### config.mk
export PLATFORM = asap7
export DESIGN_NAME = gumnut_port_responder
export DESIGN_NICKNAME = d
export VERILOG_FILES = /design/src/rtl/gumnut_port_pkg.sv /design/src/rtl/gumnut_port_timer.sv /design/src/rtl/gumnut_port_responder.sv
export SDC_FILE = /design/constraint.sdc
export NUM_CORES = 1
export LEC_CHECK = 0
export ABC_AREA = 1
export BUFFER_PORTS_ARGS = -buffer_cell BUFx3_ASAP7_75t_R
export CORE_MARGIN = 1.2
export CORE_UTILIZATION = 39
export CORNER = TC
export DETAILED_ROUTE_END_ITERATION = 16
export SLEW_MARGIN = 20
export SYNTH_ARGS = -nofsm -noshare
export SYNTH_HDL_FRONTEND = slang
export SYNTH_HIERARCHICAL = 1
export SYNTH_MINIMUM_KEEP_SIZE = 0
export SYNTH_SLANG_ARGS = --single-unit
### constraint.sdc
# times in ps, capacitances in fF
create_clock -name clkg -period 569 [get_ports clkg]
set_input_delay 0 -clock clkg [delete_from_list [all_inputs] [get_ports clkg]]
set_output_delay 0 -clock clkg [all_outputs]
set_load 0.5 [all_outputs]
### src/rtl/gumnut_port_pkg.sv
// Shared definitions for the Gumnut I/O port responder: register offsets,
// control/status bit positions and the bus handshake state encoding.
package gumnut_port_pkg;

  localparam logic [2:0] OFF_LED     = 3'd0;
  localparam logic [2:0] OFF_SWIN    = 3'd1;
  localparam logic [2:0] OFF_TCTRL   = 3'd2;
  localparam logic [2:0] OFF_TRELOAD = 3'd3;
  localparam logic [2:0] OFF_TCOUNT  = 3'd4;
  localparam logic [2:0] OFF_STATUS  = 3'd5;

  localparam int TCTRL_EN       = 0;
  localparam int TCTRL_IRQ_EN   = 1;
  localparam int TCTRL_AUTO     = 2;
  localparam int STATUS_EXPIRED = 0;

  typedef enum logic [1:0] {IDLE, WAIT, ACK, HOLD} port_state_t;

endpackage

### src/rtl/gumnut_port_timer.sv
// Prescaled 8-bit down-count timer: owns the enable bit, reload value,
// current count and the sticky expiry flag.
module port_timer #(
  parameter int PRESC_DIV = 16
) (
  input  logic       clkg,
  input  logic       rst,
  input  logic       ctrl_wr_i,
  input  logic       ctrl_en_i,
  input  logic       auto_reload_i,
  input  logic       reload_wr_i,
  input  logic [7:0] reload_dat_i,
  input  logic       clr_i,
  output logic       en_o,
  output logic [7:0] reload_o,
  output logic [7:0] count_o,
  output logic       expired_o
);

  localparam int PW = (PRESC_DIV > 1) ? $clog2(PRESC_DIV) : 1;
  localparam logic [PW-1:0] PRESC_LAST = PW'(PRESC_DIV - 1);

  logic [PW-1:0] presc_q, presc_d;
  logic [7:0]    count_q, count_d;
  logic [7:0]    reload_q, reload_d;
  logic          en_q, en_d;
  logic          exp_q, exp_d;
  logic          tick;
  logic          expiry;

  assign tick   = en_q && (presc_q == PRESC_LAST);
  assign expiry = tick && (count_q == 8'd0);

  always_comb begin
    presc_d  = presc_q;
    count_d  = count_q;
    reload_d = reload_q;
    en_d     = en_q;
    exp_d    = exp_q;

    if (en_q) presc_d = tick ? '0 : presc_q + 1'b1;

    if (tick && count_q != 8'd0) begin
      count_d = count_q - 8'd1;
    end else if (expiry) begin
      if (auto_reload_i) count_d = reload_q;
      else               en_d    = 1'b0;
    end

    // Expiry beats any clear arriving on the same edge.
    if (expiry)     exp_d = 1'b1;
    else if (clr_i) exp_d = 1'b0;

    // Bus writes override whatever the timer decided this cycle.
    if (ctrl_wr_i) en_d = ctrl_en_i;
    if (reload_wr_i) begin
      reload_d = reload_dat_i;
      count_d  = reload_dat_i;
      presc_d  = '0;
    end
  end

  always_ff @(posedge clkg or posedge rst) begin
    if (rst) begin
      presc_q  <= '0;
      count_q  <= '0;
      reload_q <= '0;
      en_q     <= 1'b0;
      exp_q    <= 1'b0;
    end else begin
      presc_q  <= presc_d;
      count_q  <= count_d;
      reload_q <= reload_d;
      en_q     <= en_d;
      exp_q    <= exp_d;
    end
  end

  assign en_o      = en_q;
  assign reload_o  = reload_q;
  assign count_o   = count_q;
  assign expired_o = exp_q;

endmodule

### src/rtl/gumnut_port_responder.sv
// Responder end of the Gumnut port bus: window decode, handshake FSM,
// LED/switch/timer register file and a registered interrupt request.
module gumnut_port_responder
  import gumnut_port_pkg::*;
#(
  parameter logic [7:0] BASE_ADDR   = 8'h00,
  parameter int         WAIT_STATES = 0,
  parameter int         PRESC_DIV   = 16,
  parameter int         SYNC_STAGES = 2
) (
  input  logic        clkg,
  input  logic        rst,
  input  logic        port_cyc_i,
  input  logic        port_stb_i,
  input  logic        port_we_i,
  input  logic [7:0]  port_adr_i,
  input  logic [7:0]  port_dat_i,
  output logic [7:0]  port_dat_o,
  output logic        port_ack_o,
  input  logic [7:0]  sw_i,
  output logic [7:0]  led_o,
  output logic        int_req_o,
  input  logic        int_ack_i,
  output port_state_t dbg_state_o
);

  // Bus contract: a request is cyc & stb & in-window address, sampled on one
  // clkg edge; address/data/we are frozen then. ack is a one-cycle pulse with
  // port_dat_o valid alongside it. The initiator must drop stb to release HOLD.

  localparam logic [2:0] WS_LAST = 3'(WAIT_STATES - 1);

  port_state_t state_q, state_d;
  logic [2:0]  wcnt_q, wcnt_d;
  logic [2:0]  adr_q, adr_d;
  logic [7:0]  wd_q, wd_d;
  logic        we_q, we_d;
  logic        ack_q;
  logic [7:0]  dat_q;

  logic        req;
  logic [2:0]  rd_off;
  logic [7:0]  rd_data;
  logic        wr;

  logic [7:0]  led_q;
  logic        irq_en_q;
  logic        auto_q;
  logic        int_req_q;
  logic [SYNC_STAGES-1:0][7:0] sync_q;

  logic        t_en;
  logic [7:0]  t_reload;
  logic [7:0]  t_count;
  logic        t_expired;

  assign req = port_cyc_i && port_stb_i && (port_adr_i[7:3] == BASE_ADDR[7:3]);

  always_comb begin
    state_d = state_q;
    wcnt_d  = wcnt_q;
    adr_d   = adr_q;
    wd_d    = wd_q;
    we_d    = we_q;
    case (state_q)
      IDLE: if (req) begin
        adr_d   = port_adr_i[2:0];
        wd_d    = port_dat_i;
        we_d    = port_we_i;
        wcnt_d  = '0;
        state_d = (WAIT_STATES == 0) ? ACK : WAIT;
      end
      WAIT: begin
        if (!(port_cyc_i && port_stb_i)) state_d = IDLE;
        else if (wcnt_q == WS_LAST)      state_d = ACK;
        else                             wcnt_d  = wcnt_q + 3'd1;
      end
      ACK:     state_d = HOLD;
      HOLD:    if (!port_stb_i) state_d = IDLE;
      default: state_d = IDLE;
    endcase
  end

  // Read data is sampled on the edge that enters ACK; from IDLE the address
  // is still only on the bus, not yet in adr_q.
  assign rd_off = (state_q == IDLE) ? port_adr_i[2:0] : adr_q;

  always_comb begin
    rd_data = 8'h00;
    case (rd_off)
      OFF_LED:     rd_data = led_q;
      OFF_SWIN:    rd_data = sync_q[SYNC_STAGES-1];
      OFF_TCTRL:   rd_data = {5'b0, auto_q, irq_en_q, t_en};
      OFF_TRELOAD: rd_data = t_reload;
      OFF_TCOUNT:  rd_data = t_count;
      OFF_STATUS:  rd_data = {7'b0, t_expired};
      default:     rd_data = 8'h00;
    endcase
  end

  always_ff @(posedge clkg or posedge rst) begin
    if (rst) begin
      state_q <= IDLE;
      wcnt_q  <= '0;
      adr_q   <= '0;
      wd_q    <= '0;
      we_q    <= 1'b0;
      ack_q   <= 1'b0;
      dat_q   <= '0;
    end else begin
      state_q <= state_d;
      wcnt_q  <= wcnt_d;
      adr_q   <= adr_d;
      wd_q    <= wd_d;
      we_q    <= we_d;
      ack_q   <= (state_d == ACK);
      dat_q   <= (state_d == ACK) ? rd_data : 8'h00;
    end
  end

  assign wr = (state_q == ACK) && we_q;

  always_ff @(posedge clkg or posedge rst) begin
    if (rst) begin
      led_q     <= '0;
      irq_en_q  <= 1'b0;
      auto_q    <= 1'b0;
      int_req_q <= 1'b0;
      sync_q    <= '0;
    end else begin
      if (wr && adr_q == OFF_LED) led_q <= wd_q;
      if (wr && adr_q == OFF_TCTRL) begin
        irq_en_q <= wd_q[TCTRL_IRQ_EN];
        auto_q   <= wd_q[TCTRL_AUTO];
      end
      int_req_q <= t_expired && irq_en_q;
      sync_q[0] <= sw_i;
      for (int i = 1; i < SYNC_STAGES; i++) sync_q[i] <= sync_q[i-1];
    end
  end

  port_timer #(.PRESC_DIV(PRESC_DIV)) u_timer (
    .clkg          (clkg),
    .rst           (rst),
    .ctrl_wr_i     (wr && adr_q == OFF_TCTRL),
    .ctrl_en_i     (wd_q[TCTRL_EN]),
    .auto_reload_i (auto_q),
    .reload_wr_i   (wr && adr_q == OFF_TRELOAD),
    .reload_dat_i  (wd_q),
    .clr_i         ((wr && adr_q == OFF_STATUS && wd_q[STATUS_EXPIRED]) || int_ack_i),
    .en_o          (t_en),
    .reload_o      (t_reload),
    .count_o       (t_count),
    .expired_o     (t_expired)
  );

  assign port_ack_o  = ack_q;
  assign port_dat_o  = dat_q;
  assign led_o       = led_q;
  assign int_req_o   = int_req_q;
  assign dbg_state_o = state_q;

endmodule

### asap7_excerpts/config.mk
# Some lines of asap7/config.mk
# The design's config.mk overrides what is set with ?=.
export DONT_USE_CELLS          = *x1p*_ASAP7* *xp*_ASAP7*
export DONT_USE_CELLS          += SDF* ICG*
export PLACE_DENSITY ?= 0.60
export MIN_ROUTING_LAYER       ?= M2
export MIN_CLK_ROUTING_LAYER   ?= M4
export MAX_ROUTING_LAYER       ?= M7
### asap7_excerpts/tech.lef
# Some lines of asap7/lef/asap7_tech_1x_201209.lef
LAYER M2
  TYPE ROUTING ;
  DIRECTION HORIZONTAL ;
  WIDTH 0.018 ;
  PITCH 0.045 0.036 ;
END M2
LAYER M3
  TYPE ROUTING ;
  DIRECTION VERTICAL ;
  PITCH 0.036 ;
  WIDTH 0.018 ;
END M3
LAYER M4
  TYPE ROUTING ;
  DIRECTION HORIZONTAL ;
  PITCH 0.048 ;
  WIDTH 0.024 ;
END M4
LAYER M5
  TYPE ROUTING ;
  DIRECTION VERTICAL ;
  PITCH 0.048 ;
  WIDTH 0.024 ;
END M5
LAYER M6
  TYPE ROUTING ;
  DIRECTION HORIZONTAL ;
  PITCH 0.064 ;
  WIDTH 0.032 ;
END M6
LAYER M7
  TYPE ROUTING ;
  DIRECTION VERTICAL ;
  PITCH 0.064 ;
  WIDTH 0.032 ;
  TYPE ROUTING ;
  DIRECTION VERTICAL ;
END M7
# Some lines of asap7/lef/asap7sc7p5t_28_R_1x_220121a.lef
SITE asap7sc7p5t
  CLASS CORE ;
  SIZE 0.054 BY 0.270 ;
END asap7sc7p5t
### asap7_excerpts/setRC.tcl
# Some lines of asap7/setRC.tcl
# kohm/um and fF/um, for estimates until the routed wires are extracted.
set_layer_rc -layer M2 -resistance 4.62311E-02 -capacitance 1.84542E-01
set_layer_rc -layer M3 -resistance 3.63251E-02 -capacitance 1.53955E-01
set_layer_rc -layer M4 -resistance 2.03083E-02 -capacitance 1.89434E-01
set_layer_rc -layer M5 -resistance 1.93005E-02 -capacitance 1.71593E-01
set_layer_rc -layer M6 -resistance 1.18619E-02 -capacitance 1.76146E-01
set_layer_rc -layer M7 -resistance 1.25311E-02 -capacitance 1.47030E-01
set_wire_rc -signal -resistance 3.23151E-02 -capacitance 1.73323E-01
set_wire_rc -clock -resistance 5.13971E-02 -capacitance 1.44549E-01
### asap7_excerpts/cells.lib
/* An excerpt, not the whole library; the values are those that the flow read. Cells: for some kinds
   of gate, the type with the most instances after synthesis of run 1. It also covers part of the
   worst setup path after synthesis of run 1. Delay tables are given for some arcs of that path. All
   files have the units and conditions of the first. Everything else is left out. */
/* asap7/lib/NLDM/asap7sc7p5t_AO_RVT_TT_nldm_211120.lib.gz */
library (asap7sc7p5t_AO_RVT_TT_nldm_211120) {
  delay_model : table_lookup;
  capacitive_load_unit (1,ff);
  leakage_power_unit : "1pW";
  time_unit : "1ps";
  voltage_unit : "1V";
  nom_temperature : 25;
  nom_voltage : 0.7;
  operating_conditions (PVT_0P7V_25C) {
    process : 1;
    temperature : 25;
    voltage : 0.7;
  }
  lu_table_template (delay_template_7x7_x1) {
    variable_1 : input_net_transition;
    variable_2 : total_output_net_capacitance;
  }
  cell (AOI21x1_ASAP7_75t_R) {
    area : 0.11664;
    pin (Y) {
      direction : output;
      function : "(!A1 * !B) + (!A2 * !B)";
      timing () {
        related_pin : "A1";
        timing_sense : negative_unate;
        timing_type : combinational;
        cell_rise (delay_template_7x7_x1) {
          index_1 ("5, 10, 20, 40, 80, 160, 320");
          index_2 ("0.36, 0.72, 1.44, 2.88, 5.76, 11.52, 23.04");
          values ( \
            "8.22399, 9.76198, 12.7172, 18.4167, 29.631, 51.928, 96.4664", \
            "9.4793, 11.0027, 13.9756, 19.7324, 31.0021, 53.3398, 97.9314", \
            "11.3523, 13.1862, 16.4899, 22.2574, 33.635, 56.0495, 100.545", \
            "14.0244, 16.2676, 20.1967, 27.066, 38.7575, 61.2457, 105.968", \
            "17.652, 20.5983, 25.655, 34.1031, 48.176, 71.9546, 116.575", \
            "22.6712, 26.352, 33.1994, 44.1674, 61.6613, 90.2957, 138.16", \
            "30.0148, 35.0415, 43.6457, 58.3242, 81.2766, 117.094, 175.025" \
          );
        }
      }
    }
    pin (A1) {
      direction : input;
      capacitance : 1.11252;
    }
    pin (A2) {
      direction : input;
      capacitance : 0.963289;
    }
    pin (B) {
      direction : input;
      capacitance : 1.13437;
    }
  }
}
/* asap7/lib/NLDM/asap7sc7p5t_INVBUF_RVT_TT_nldm_220122.lib.gz */
library (asap7sc7p5t_INVBUF_RVT_TT_nldm_211120) {
  lu_table_template (delay_template_7x7_x1) {
    variable_1 : input_net_transition;
    variable_2 : total_output_net_capacitance;
  }
  cell (INVx1_ASAP7_75t_R) {
    area : 0.04374;
    leakage_power () {
      value : 51.1588;
    }
    pin (Y) {
      direction : output;
      function : "!A";
      timing () {
        related_pin : "A";
        timing_sense : negative_unate;
        timing_type : combinational;
        cell_rise (delay_template_7x7_x1) {
          index_1 ("5, 10, 20, 40, 80, 160, 320");
          index_2 ("0.72, 1.44, 2.88, 5.76, 11.52, 23.04, 46.08");
          values ( \
            "6.90715, 9.84125, 15.5755, 26.9756, 49.6911, 95.0852, 185.841", \
            "8.69936, 11.6159, 17.3129, 28.738, 51.4415, 96.774, 187.526", \
            "11.5932, 15.2686, 21.1646, 32.4575, 55.0418, 100.506, 191.151", \
            "15.6899, 20.6986, 28.2361, 39.9619, 62.513, 107.798, 198.791", \
            "21.0838, 28.1233, 38.7407, 54.3196, 77.9532, 123.03, 213.516", \
            "28.5652, 38.3047, 53.061, 74.7708, 106.1, 154.007, 243.749", \
            "38.8422, 52.0426, 72.259, 102.852, 146.785, 210.057, 305.864" \
          );
        }
      }
    }
    pin (A) {
      direction : input;
      capacitance : 0.619928;
    }
  }
}
/* asap7/lib/NLDM/asap7sc7p5t_SEQ_RVT_TT_nldm_220123.lib */
library (asap7sc7p5t_SEQ_RVT_TT_nldm_220123) {
  cell (DFFASRHQNx1_ASAP7_75t_R) {
    area : 0.37908;
    leakage_power () {
      value : 288.555;
    }
    pin (QN) {
      direction : output;
      function : "IQN";
    }
    pin (CLK) {
      direction : input;
      capacitance : 0.462899;
    }
    pin (D) {
      direction : input;
      capacitance : 0.561679;
    }
    pin (RESETN) {
      direction : input;
      capacitance : 0.73979;
    }
    pin (SETN) {
      direction : input;
      capacitance : 1.07945;
    }
    ff (IQN,IQNN) {
      clear : "!SETN";
      clocked_on : "CLK";
      next_state : "!D";
      preset : "!RESETN";
    }
  }
}
/* asap7/lib/NLDM/asap7sc7p5t_SIMPLE_RVT_TT_nldm_211120.lib.gz */
library (asap7sc7p5t_SIMPLE_RVT_TT_nldm_211120) {
  lu_table_template (delay_template_7x7_x1) {
    variable_1 : input_net_transition;
    variable_2 : total_output_net_capacitance;
  }
  cell (AND3x1_ASAP7_75t_R) {
    area : 0.08748;
    pin (Y) {
      direction : output;
      function : "(A * B * C)";
      timing () {
        related_pin : "A";
        timing_sense : positive_unate;
        timing_type : combinational;
        cell_rise (delay_template_7x7_x1) {
          index_1 ("5, 10, 20, 40, 80, 160, 320");
          index_2 ("0.72, 1.44, 2.88, 5.76, 11.52, 23.04, 46.08");
          values ( \
            "21.9032, 25.6856, 32.1542, 43.9193, 66.7778, 112.209, 202.934", \
            "23.199, 27.0287, 33.423, 45.264, 68.1175, 113.545, 204.27", \
            "26.0651, 29.7847, 36.242, 48.0587, 70.9473, 116.391, 207.117", \
            "30.938, 34.7693, 41.3084, 53.1461, 75.9972, 121.454, 212.187", \
            "37.527, 41.366, 47.9587, 60.032, 83.1851, 128.678, 219.423", \
            "46.8281, 50.8046, 57.4809, 69.4922, 92.6312, 138.593, 229.408", \
            "59.5596, 63.9331, 70.9588, 83.0421, 106.127, 151.84, 243.007" \
          );
        }
      }
    }
    pin (A) {
      direction : input;
      capacitance : 0.589755;
    }
    pin (B) {
      direction : input;
      capacitance : 0.553015;
    }
    pin (C) {
      direction : input;
      capacitance : 0.55229;
    }
  }
  cell (NOR2x1_ASAP7_75t_R) {
    area : 0.08748;
    leakage_power () {
      value : 82.0628;
    }
    pin (Y) {
      direction : output;
      function : "(!A * !B)";
    }
    pin (A) {
      direction : input;
      capacitance : 1.00136;
    }
    pin (B) {
      direction : input;
      capacitance : 1.01718;
    }
  }
}
# ---- Cells and area after synthesis of run 1, for the excerpt's cell types
# lib_cell count area_um2
set synth_cells_by_type {}
lappend synth_cells_by_type {INVx1 87 3.805}
lappend synth_cells_by_type {DFFASRHQNx1 75 28.431}
lappend synth_cells_by_type {NOR2x1 54 4.724}
lappend synth_cells_by_type {AOI21x1 36 4.199}
lappend synth_cells_by_type {AND3x1 23 2.012}
lappend synth_cells_by_type {{other types (26)} 176 19.260}
lappend synth_cells_by_type {total 451 62.432}

# ---- Cell delays on the worst setup path before layout of run 1
# OpenSTA, ideal clock, no wires.
dict set report synth_launch {
  path_type {register to register}
  launch_clock_arrival_ps 0.0
}
# lib_cell pins edge_in_out input_transition_ps fanout load_cap_fF cell_delay_ps t_out_ps
set synth_arcs {}
lappend synth_arcs {DFFASRHQNx1 CLK->QN rise->rise 0.0 1 2.34 60.1 60.1}
lappend synth_arcs {BUFx12f A->Y rise->rise 34.5 8 9.74 25.5 85.6}
lappend synth_arcs {INVx4 A->Y rise->fall 13.3 5 2.79 8.1 93.7}
lappend synth_arcs {OR4x1 A->Y fall->fall 8.2 2 1.21 35.0 128.7}
lappend synth_arcs {INVx1 A->Y fall->rise 17.9 1 0.59 10.3 139.0}
lappend synth_arcs {AND3x1 A->Y rise->rise 11.0 1 0.53 22.5 161.6}
lappend synth_arcs {BUFx2 A->Y rise->rise 11.9 10 6.17 29.8 191.4}
lappend synth_arcs {BUFx2 A->Y rise->rise 30.7 10 9.09 41.2 232.5}
lappend synth_arcs {AND2x2 A->Y rise->rise 43.5 1 1.13 26.7 259.2}
lappend synth_arcs {AOI21x1 B->Y rise->fall 11.3 1 1.11 9.7 269.0}
lappend synth_arcs {AOI21x1 A1->Y fall->rise 24.5 1 0.56 13.0 282.0}
dict set report synth_path_end {
  arrival_ps 282.0
  t_required_ps 541.6
  path_slack_ps 259.6
}

==> results of run 1 <==
-- flip-flops by register name, summed over array words and instances (netlist names), 3 cells and up --
register,cells
u_timer/reload_o,8
adr_q,3
wd_q,8
wcnt_q,3
sync_q,16
port_dat_o,8
u_timer/count_o,8
u_timer/presc_q,4
led_o,8
-- logic make-up after synthesis --
group,Yosys count,synth area share [%]
AOI/OAI and AO/OA,97,17.3
DFF,75,45.5
xor gates and xnor gates,4,1.03
and+or+nand+nor,166,26.8
other,2,0.140
buffers and inverters,107,9.13
-- worst max-delay path by stage --
stage / endpoint / depth (start not counted) / slack [ps]
2_1_floorplan: u_timer/count_o[0] / 10 / 260
3_3_place_gp: u_timer/count_o[7] / 9 / 132
3_5_place_dp: u_timer/count_o[7] / 9 / 127
4_1_cts: u_timer/count_o[7] / 9 / 123
5_1_grt: u_timer/count_o[7] / 9 / 100
6_report: u_timer/count_o[7] / 9 / 119
-- what timing repair did --
action                    CTS  global route
hold buffers               87             4
setup buffers               0             0
hold endpoints to repair  103            29
-- power breakdown --
| part | internal (mW) | switching, mW | total [mW] | leakage (nW) |
|---|---|---|---|---|
| Combinational | 0.119 | 0.178 | 0.297 | 43.0 |
| Clock | 0.0513 | 0.0547 | 0.106 | 2.18 |
| Sequential | 0.176 | 0.0475 | 0.223 | 12.3 |
| Total | 0.346 | 0.280 | 0.626 | 57.5 |
-- tightest hold or removal path, delay by kind of cell --
kind | cells | cell delay [ps]
compound gates | 1 | 19
buf+inv | 4 | 64
-- final cells by class --
cell class              count  area, um2  area share [%]
inverters                  91       4.10            5.11
repair buffers            143       11.6            14.5
multi-input cells         267       28.2            35.2
clock inverters             3      0.233           0.291
flip-flops and latches     75       28.4            35.5
clock buffers              13       1.55            1.93
well taps                  92       2.68            3.35
tie cells                  75       3.28            4.09
-- cells in the final DEF, fill, tap and decap left out, types with 2 or more instances in the layout --
cell,netlist,routed
TIEHIx1,2,75
AOI211x1,8,8
NAND2x1,31,31
NAND3x1,16,16
BUFx3,5,50
NOR2x1,54,54
BUFx4,0,9
AOI21x1,36,36
BUFx2,7,92
OR4x1,2,2
BUFx16f,0,2
NOR2x2,6,6
INVx4,1,2
OAI21x1,15,15
AO21x2,2,2
INVx1,87,86
INVx2,2,3
NOR3x1,2,2
OR3x1,7,7
OA21x2,4,4
NAND2x2,8,8
BUFx8,0,2
AO21x1,31,31
AND3x1,23,23
XOR2x2,4,4
INVx3,1,3
DFFASRHQNx1,75,75
AND2x2,15,15
-- layer usage --
| layer | share of wire, % | track usage (%) | vias to the layer above | wire length (um) |
|---|---|---|---|---|
| M7 | 0 | 0 | - | 0 |
| M6 | 0 | 0 | 0 | 0 |
| M5 | 2.6 | 2.24 | 0 | 32 |
| M4 | 7.1 | 1.92 | 26 | 87 |
| M3 | 50 | 14.0 | 179 | 614 |
| M2 | 40 | 15.8 | 2412 | 492 |
| M1 | - | - | 1754 | - |
-- per-stage QoR --
stage / total power [mW] / cell area, um2 / cells
after floorplan: 0.477 / 65.6 / 524
after global placement: 0.503 / 71.1 / 650
after detailed placement: 0.506 / 71.1 / 650
after CTS: 0.628 / 79.2 / 753
after global routing: 0.655 / 80.1 / 759
final: 0.626 / 80.1 / 759
==> metrics.csv, run 1 <==
stage,metric,value,unit
run_status,outcome,completed,
clock_tree,cts-resized-gates,0,
layout,drive_above_1_share,30.6,%
worst_setup_path,r2r-end,u_timer/count_o[7],
routing,wire_per_inst,1.62,um
hold_path,hold_path_end,wd_q[5],
worst_setup_path,critical_path_buf_inv_count,3,
worst_setup_path,cp_slowest_cell,DFFASRHQNx1,
logic_synthesis,synth-seq-cells,75,
worst_setup_path,cp_max_fo,18,
logic_synthesis,netlist_area,62.4,um2
sta,finalSetupViolations,0,
routing,drc_errors,0,
clock_tree,cts_sinks,75,
layout,fillers,850,
floorplanning,coreArea,156,um2
sta,drv_slew,0,
routing,first_iter_violations,79,
worst_setup_path,cp-end-kind,flop,
floorplanning,row_count,46,
sta,hold_violations,0,
hold_path,min_from,port_dat_i[5],
floorplanning,die-height,15.1,um
sta,skew,4.48,ps
floorplanning,initial_core_util,40.0,%
sta,fin_crit,450,ps
power_and_ir_drop,p_per_area,7810,nW/um2
flow_run,maxCapViolCount,0,
hold_path,hp-class,in2reg,
power_and_ir_drop,ir_drop,1.64,mV
worst_setup_path,regToRegSetupSlack,119,ps
clock_tree,cts_tree,built,
routing,wl,1230,um
grt,overflow,0,
worst_setup_path,timing.setup.critical_path_class,reg2reg,
worst_setup_path,rr_startpoint,dbg_state_o[0],
sta,hold_ws,2.36,ps
clock_tree,root_buffer,BUFx4,
grt,grt_pass1_vias,4263,
worst_setup_path,required,627,ps
logic_synthesis,syn_inst,451,
logic_synthesis,ys_async_sr_fraction,100,%
logic_synthesis,synth_warnings,33,
power_and_ir_drop,leakage,57.5,nW
clock_tree,numCtsBuffers,9,
worst_setup_path,crit_chain,"INVx4, OR4x1, INVx1, AND3x1, INVx2, NAND2x1, NOR2x1, OAI21x1, NAND2x2",
sta,period_share,79.1,%
sta,rsz0062_at_grt,no,
worst_setup_path,crit_family,simple AND/OR/NAND/NOR gates,
logic_synthesis,yosysMostFrequentCell,INVx1,
grt,grt_usage,6.95,%
routing,via_per_inst,5.76,
clock_tree,path_clk_slew,24,ps
routing,antenna_left,0,
layout,nets,692,
floorplanning,pin_count,50,
floorplanning,die-area,227,um2
logic_synthesis,synth_flop_cell,DFFASRHQNx1,
grt,grt_max_degree,54,
worst_setup_path,startpoint_type,flop,
layout,synthToLayoutAreaGrowth,28.4,%
worst_setup_path,worstPathArrival,508,ps
clock_tree,clk_latency,64,ps
placed_design,io_buffers,49,
placed_design,gp_congestion,0.551,
grt,grt_pass1_wl,2020,um
layout,n_antenna_cell,0,
logic_synthesis,synth_top_cell_area_share,45.5,%
floorplanning,die_w,15.1,um
routing,detail_route.first_pass.iterations,3,
sta,slew_headroom,38.4,%
routing,vias,4371,
logic_synthesis,synth_top_area_cell,DFFASRHQNx1,
sta,tightest_slew,197,ps
clock_tree,clk_path_buf_depth,2,
logic_synthesis,ys_seq_area_share,45.5,%
layout,utilization,51.3,%
logic_synthesis,yosys-top-cells-count,"INVx1 (87), DFFASRHQNx1 (75), NOR2x1 (54)",
logic_synthesis,yosys-top-cells-area,"DFFASRHQNx1 (46%), NOR2x1 (7.6%), AOI21x1 (6.7%)",
worst_setup_path,critical-path-max-stage-delay,103,ps
placed_design,dpl.hpwl,911,um
sta,setup_ws,119,ps
sta,setup_tns,0,ps
logic_synthesis,avgSynthCellArea,0.138,um2
worst_setup_path,crit_path_start,dbg_state_o[0],
sta,fmax,2220,MHz
placed_design,place_ws,127,ps
hold_path,holdPathStages,5,
clock_tree,cts_max_level,3,
worst_setup_path,ff2ff_path_depth,9,
logic_synthesis,ys_types,31,
Power figures use the tool's default switching activity.
==> run 2, diff against run 1 <==
ABC_AREA = 0   (was 1)
clock period = 360 ps   (was 569 ps; I/O delays follow)
==> run 2 against run 1 <==
Setup slack worse by 90 ps. Sequential power rose by 7%. Register-to-register slack got worse by 90 ps. Fmax is 36% higher. Die area shrank 8.7%. Non-clock buffer count is 1 higher. Combinational power is 25% lower. Area after synthesis shrank 10%. Largest power group is now registers.
==> metrics.csv, run 2 <==
stage,metric,value,unit,change
run_status,outcome,completed,,
placed_design,io_buffers,49,,unchanged
routing,drc_errors,0,,unchanged
flow_run,maxCapViolCount,0,,unchanged
worst_setup_path,crit_family,simple AND/OR/NAND/NOR gates,,
logic_synthesis,synth_xor_area_share,1.15,%,+0.12 points
grt,overflow,0,,unchanged
sta,tightest_slew,197,ps,-0.136 ps
worst_setup_path,cp-end-kind,flop,,
logic_synthesis,synth_top_cell_area_share,50.8,%,+5.2 points
layout,final_cell_mix,"BUFx2 (87), DFFASRHQNx1 (75), TIEHIx1 (75)",,
grt,grt_pass1_vias,4115,,-3.5%
logic_synthesis,syn_inst,391,,-13%
hold_path,hp-class,in2reg,,
routing,antenna_left,0,,unchanged
logic_synthesis,synth_warnings,33,,unchanged
hold_path,min_from,port_dat_i[1],,
routing,vias,4281,,-2.1%
clock_tree,clk_latency,64,ps,about the same
clock_tree,clk_path_buf_depth,2,,unchanged
sta,slew_headroom,38.4,%,+0.043 points
floorplanning,pin_count,50,,unchanged
worst_setup_path,cp_max_fo,8,,-10
layout,fillers,746,,-12%
floorplanning,die_w,14.4,um,-4.5%
logic_synthesis,synth-adder-area-share,0,%,unchanged
logic_synthesis,synth-simple-area-share,19.8,%,-7.0 points
sta,rsz0062_at_grt,no,,
clock_tree,path_clk_slew,24,ps,about the same
floorplanning,die-area,207,um2,-8.7%
placed_design,dpl.hpwl,873,um,-4.2%
layout,final_cells,693,,-8.7%
placed_design,dpl.cell_count,589,,-9.4%
logic_synthesis,synth_top_area_cell,DFFASRHQNx1,,
clock_tree,root_buffer,BUFx4,,
sta,drv_slew,0,,unchanged
clock_tree,post-cts-setup-buffer-count,0,,unchanged
floorplanning,coreArea,139,um2,-11%
floorplanning,row_count,43,,-6.5%
grt,grt_usage,7.56,%,+0.61 points
grt,grt_max_degree,54,,unchanged
worst_setup_path,crit_path_start,dbg_state_o[1],,
worst_setup_path,cp_slowest_cell,DFFASRHQNx1,,
sta,period_share,91.9,%,+13 points
logic_synthesis,synth_compound_area_share,19.5,%,+2.1 points
layout,drive_above_1_share,41.4,%,+11 points
routing,first_iter_violations,73,,-7.6%
clock_tree,cts_sinks,75,,unchanged
floorplanning,initial_core_util,40.4,%,+0.46 points
logic_synthesis,netlist_area,56.0,um2,-10%
routing,wl,1230,um,+0.41%
logic_synthesis,yosys-top-cells-count,"DFFASRHQNx1 (75), INVx1 (72), OA21x2 (47)",,
layout,largest_register_ffs,16,,unchanged
power_and_ir_drop,ir_drop,2.62,mV,+59%
clock_tree,cts_tree,built,,
logic_synthesis,ys_seq_area_share,50.8,%,+5.2 points
clock_tree,cts_max_level,3,,unchanged
layout,nets,632,,-8.7%
logic_synthesis,ys_async_sr_fraction,100,%,unchanged
worst_setup_path,timing.setup.critical_path_class,reg2reg,,
logic_synthesis,yosys-top-cells-area,"DFFASRHQNx1 (51%), OA21x2 (8.6%), NAND2x1 (5.9%)",,
worst_setup_path,crit_chain,"INVx1, AND3x1, AND4x1, INVx1, BUFx3, NAND2x1, AND4x1, AOI21x1",,
logic_synthesis,yosysMostFrequentCell,DFFASRHQNx1,,
sta,setup_tns,0,ps,unchanged
logic_synthesis,synth_comb_area_leader,simple AND/OR/NAND/NOR gates,,
sta,finalSetupViolations,0,,unchanged
power_and_ir_drop,p_per_area,8550,nW/um2,+9.5%
sta,fin_crit,331,ps,-119 ps
layout,regMostFlops,sync_q,,
worst_setup_path,required,417,ps,-210 ps
worst_setup_path,critical-path-max-stage-delay,75,ps,-29 ps
sta,fmax,3020,MHz,+36%
layout,n_antenna_cell,0,,unchanged
power_and_ir_drop,leakage,58.9,nW,+2.5%
layout,synthToLayoutAreaGrowth,31.3,%,
grt,grt_pass1_wl,1980,um,-2.0%
floorplanning,die-height,14.4,um,-4.5%
routing,detail_route.first_pass.iterations,4,,+1
sta,hold_violations,0,,unchanged
worst_setup_path,regToRegSetupSlack,29,ps,-90 ps
layout,final_common_cell,BUFx2,,
logic_synthesis,ys_types,36,,+16%
worst_setup_path,rr_startpoint,dbg_state_o[1],,
placed_design,gp_congestion,0.533,,-3.4%
worst_setup_path,critical_path_buf_inv_count,3,,unchanged
worst_setup_path,worstPathArrival,388,ps,-120 ps
logic_synthesis,synth_flop_cell,DFFASRHQNx1,,
routing,via_per_inst,6.18,,+7.3%
clock_tree,numCtsBuffers,9,,unchanged
sta,skew,4.08,ps,-0.403 ps
logic_synthesis,synth-seq-cells,75,,unchanged
logic_synthesis,avgSynthCellArea,0.143,um2,+3.4%
worst_setup_path,startpoint_type,flop,,
routing,wire_per_inst,1.78,um,+10%
[run 2: cell type report]
class,instances,area [um2],area share [%]
tie,75,3.28,4.46
inverter,73,3.22,4.38
clock buffer,13,1.55,2.10
clock inverter,3,0.233,0.317
sequential,75,28.4,38.7
tap,86,2.51,3.41
multi-input combinational,224,22.6,30.8
timing repair buffer,144,11.7,15.9
[run 2: worst register-to-register path, delay by kind of cell (launching register included)]
family          cells  stage delay [ps]
flops               1               75
simple gates        4              148
buf+inv             3               91
compound gates      1               10
[run 2: worst paths after layout]
| check | to | cells after the start |
|---|---|---|
| max | u_timer/count_o[1] | 8 |
| min | wd_q[1] | 5 |
| max reg2reg | u_timer/count_o[1] | 8 |
| min reg2reg | sync_q[8] | 1 |
| max in group asynchronous | wd_q[6] | 7 |
| min in group asynchronous | port_dat_o[1] | 6 |
[run 2: routing by layer]
metal / share of wire [%] / routed length, um / GRT usage [%] / vias up
M2: 36 / 444 / 15.7 / 2391
M3: 52 / 642 / 16.0 / 231
M1: - / - / - / 1624
M7: 0 / 0 / 0 / -
M6: 0 / 0 / 0 / 0
M4: 8.6 / 106 / 2.72 / 35
M5: 3.1 / 38 / 2.50 / 0
[run 2: cell families after synthesis]
kind of cell	after synthesis
compound gates	97
xor+xnor	4
buf+inv	90
flops	75
other cells	2
simple gates	123
[run 2: power breakdown]
group          switching [mW]  total [mW]  internal [mW]
clock                  0.0867       0.168         0.0811
combinational           0.119       0.222          0.103
sequential             0.0267       0.238          0.212
total                   0.232       0.628          0.396
[run 2: per-stage QoR]
step	power (mW)	setup slack, ps	area (um2)	utilization, %	hold WS [ps]
2_1_floorplan	0.404	46.0	59.2	-	-10.4
4_1_cts	0.628	28.1	72.6	52.4	0.248
3_3_place_gp	0.444	41.6	65.0	46.9	4.01
6_report	0.628	29.2	73.5	53.0	3.34
5_1_grt	0.655	15.1	73.5	53.0	0.0559
3_5_place_dp	0.446	35.1	65.0	46.9	4.09
[run 2: repair_timing]
action	CTS	global route
resized for setup	0	0
hold buffers	80	6
endpoints found under the hold margin	100	18
==> run 3, diff against run 2 <==
CAP_MARGIN = 20   (was default)
CELL_PAD_IN_SITES_DETAIL_PLACEMENT = 0   (was default)
CELL_PAD_IN_SITES_GLOBAL_PLACEMENT = 1   (was default)
PLACE_DENSITY = 0.81   (was default)
==> run 3 against run 2 <==
Register-to-register slack better by 5 ps. Sequential share of layout area grew 0.14 points. First-iteration DRC count increased by 79%. Cell area shrank 0.36%. Core utilization fell by 0.19 points. Critical endpoint is now u_timer/count_o[5]. Largest power group unchanged.
==> metrics.csv, run 3 (synthesis gave the netlist of run 2 again) <==
stage,metric,value,unit,change
clock_tree,path_clk_slew,23,ps,about the same
floorplanning,initial_core_util,40.4,%,unchanged
worst_setup_path,cp-end-kind,flop,,
power_and_ir_drop,switchingPower,231,uW,-0.74%
grt,use_m2,15.1,%,-0.66 points
worst_setup_path,timing.setup.critical_path_class,reg2reg,,
routing,first_iter_violations,131,,+79%
routing,wl,1180,um,-4.5%
power_and_ir_drop,p_per_area,8480,nW/um2,-0.86%
worst_setup_path,startpoint_type,flop,,
sta,hold_violations,0,,unchanged
run_status,outcome,completed,,
placed_design,io_buffers,49,,unchanged
routing,wl_m2,426,um,-4.1%
layout,final_common_cell,BUFx2,,
floorplanning,die-area,207,um2,unchanged
clock_tree,clk_latency,65,ps,about the same
routing,vias,4167,,-2.7%
grt,grt_pass1_vias,3951,,-4.0%
worst_setup_path,worstPathArrival,373,ps,-15 ps
worst_setup_path,crit_top_cell,INVx1,,
routing,antenna_left,0,,unchanged
sta,rsz0062_at_grt,no,,
hold_path,holdPathStages,4,,-1
placed_design,gp_congestion,0.594,,+12%
sta,skew,4.75,ps,+0.668 ps
worst_setup_path,critical-path-max-stage-delay,75,ps,about the same
power_and_ir_drop,leakage,58.3,nW,-1.1%
floorplanning,die-height,14.4,um,unchanged
flow_run,maxCapViolCount,0,,unchanged
worst_setup_path,critical_path_buf_inv_count,2,,-1
layout,n_antenna_cell,0,,unchanged
power_and_ir_drop,netSwitchingFraction,37.2,%,+0.18 points
floorplanning,row_count,43,,unchanged
sta,period_share,90.5,%,-1.4 points
hold_path,hp-class,in2reg,,
layout,final_cell_area,73.2,um2,-0.36%
sta,setup_ws,34.2,ps,+5.05 ps
sta,finalSetupViolations,0,,unchanged
placed_design,dpl.hpwl,853,um,-2.4%
clock_tree,numCtsBuffers,9,,unchanged
routing,drc_errors,0,,unchanged
worst_setup_path,cp.depth,7,,-1
clock_tree,cts_tree,built,,
layout,nets,629,,-0.47%
floorplanning,coreArea,139,um2,unchanged
sta,slew_headroom,38.9,%,+0.51 points
placed_design,place_area,64.7,um2,-0.40%
routing,detail_route.first_pass.iterations,4,,unchanged
grt,grt_pass1_wl,1880,um,-4.9%
routing,wire_per_inst,1.70,um,-4.1%
clock_tree,root_buffer,BUFx4,,
layout,synthToLayoutAreaGrowth,30.8,%,
clock_tree,cts_sinks,75,,unchanged
grt,overflow,0,,unchanged
worst_setup_path,cp_slowest_cell,DFFASRHQNx1,,
worst_setup_path,crit_family,simple AND/OR/NAND/NOR gates,,
clock_tree,cts-resized-gates,0,,unchanged
power_and_ir_drop,p_seq_share,38.5,%,+0.6 points
sta,hold_ws,2.50,ps,-0.842 ps
clock_tree,clk_path_buf_depth,2,,unchanged
power_and_ir_drop,p_int,390,uW,-1.5%
sta,fin_crit,326,ps,-5.05 ps
power_and_ir_drop,ir_drop,2.52,mV,-3.6%
sta,fmax,3070,MHz,+1.5%
grt,m3_usage,14.2,%,-1.7 points
layout,largest_register_ffs,16,,unchanged
grt,grt_usage,7.16,%,-0.40 points
power_and_ir_drop,comb_power_share,35.7,%,+0.3 points
worst_setup_path,ff2ff_path_depth,7,,-1
layout,drive_above_1_share,41.1,%,-0.29 points
routing,routed-wl-m4,112,um,+5.7%
worst_setup_path,required,407,ps,-10 ps
clock_tree,cts_max_level,3,,unchanged
grt,grt_max_degree,54,,unchanged
placed_design,place_ws,35.3,ps,+0.158 ps
layout,final_cell_mix,"BUFx2 (88), DFFASRHQNx1 (75), TIEHIx1 (75)",,
routing,m3_length,584,um,-9.0%
routing,via_per_inst,6.04,,-2.2%
power_and_ir_drop,clkPwrFrac,25.8,%,-0.9 points
sta,tightest_slew,195,ps,-1.63 ps
floorplanning,pin_count,50,,unchanged
worst_setup_path,crit_chain,"INVx1, AND3x1, AND4x1, INVx1, AND2x2, AOI221x1, AO221x1",,
sta,drv_slew,0,,unchanged
grt,top_usage_layer,M2,,
clock_tree,post-cts-setup-buffer-count,0,,unchanged
grt,m4_usage,2.74,%,+0.019 points
floorplanning,die_w,14.4,um,unchanged
layout,regMostFlops,sync_q,,
sta,setup_tns,0,ps,unchanged
worst_setup_path,cp_max_fo,11,,+3
power_and_ir_drop,totalPowerFinal,621,uW,-1.2%
## run 3: cell types whose count changed in the layout (fill, tap and decap cells not counted)
cell     previous run  this run
BUFx16f             0         1
BUFx8               2         1
BUFx3              56        53
BUFx2              87        88
BUFx12              1         0
INVx4               1         0
INVx5               0         1
## run 3: layer usage
metal  up-vias  share of wire (%)
M7           -                  0
M6           0                  0
M5           0                4.5
M4          42                9.5
M3         223                 50
M2        2284                 36
M1        1618                  -
## run 3: through the flow
stage | cells | utilization [%]
floorplan | 464 | -
global placement | 586 | 46.7
detailed placement | 586 | 46.7
CTS | 678 | 51.9
global route | 690 | 52.9
finish | 690 | 52.9
## run 3: worst paths after layout
path                                start            endpoint  slack (ps)
max                        dbg_state_o[1]  u_timer/count_o[5]          34
min                         port_adr_i[7]          port_ack_o           2
max reg2reg                dbg_state_o[1]  u_timer/count_o[5]          34
min reg2reg                     sync_q[2]          sync_q[10]          45
max in group asynchronous             rst       port_dat_o[2]         263
min in group asynchronous             rst           sync_q[3]           4
## run 3: repair_timing
item,CTS,global route
hold buffers,76,10
setup endpoints to repair,0,0
endpoints found under the hold margin,100,34
## run 3: power by group through the flow
stage	Combinational, mW	Clock (mW)	Sequential (mW)
3_3_place_gp	0.200	0	0.244
4_1_cts	0.217	0.162	0.239
5_1_grt	0.233	0.171	0.241
2_1_floorplan	0.163	0	0.240
6_report	0.222	0.160	0.239
3_5_place_dp	0.201	0	0.245
## run 3: worst reg2reg max path: cells and delay by family, from the launching register on
kind	cells	stage delay [ps]
buf+inv	2	63
compound gates	2	45
flops	1	75
simple gates	3	126
## run 3: final cells by class
type	count	area [um2]
clock buffer	13	1.44
clock inverter	3	0.248
fill	673	65.3
inverter	73	3.22
multi-input combinational	224	22.6
sequential	75	28.4
tap	86	2.51
tie	75	3.28
timing repair buffer	141	11.5
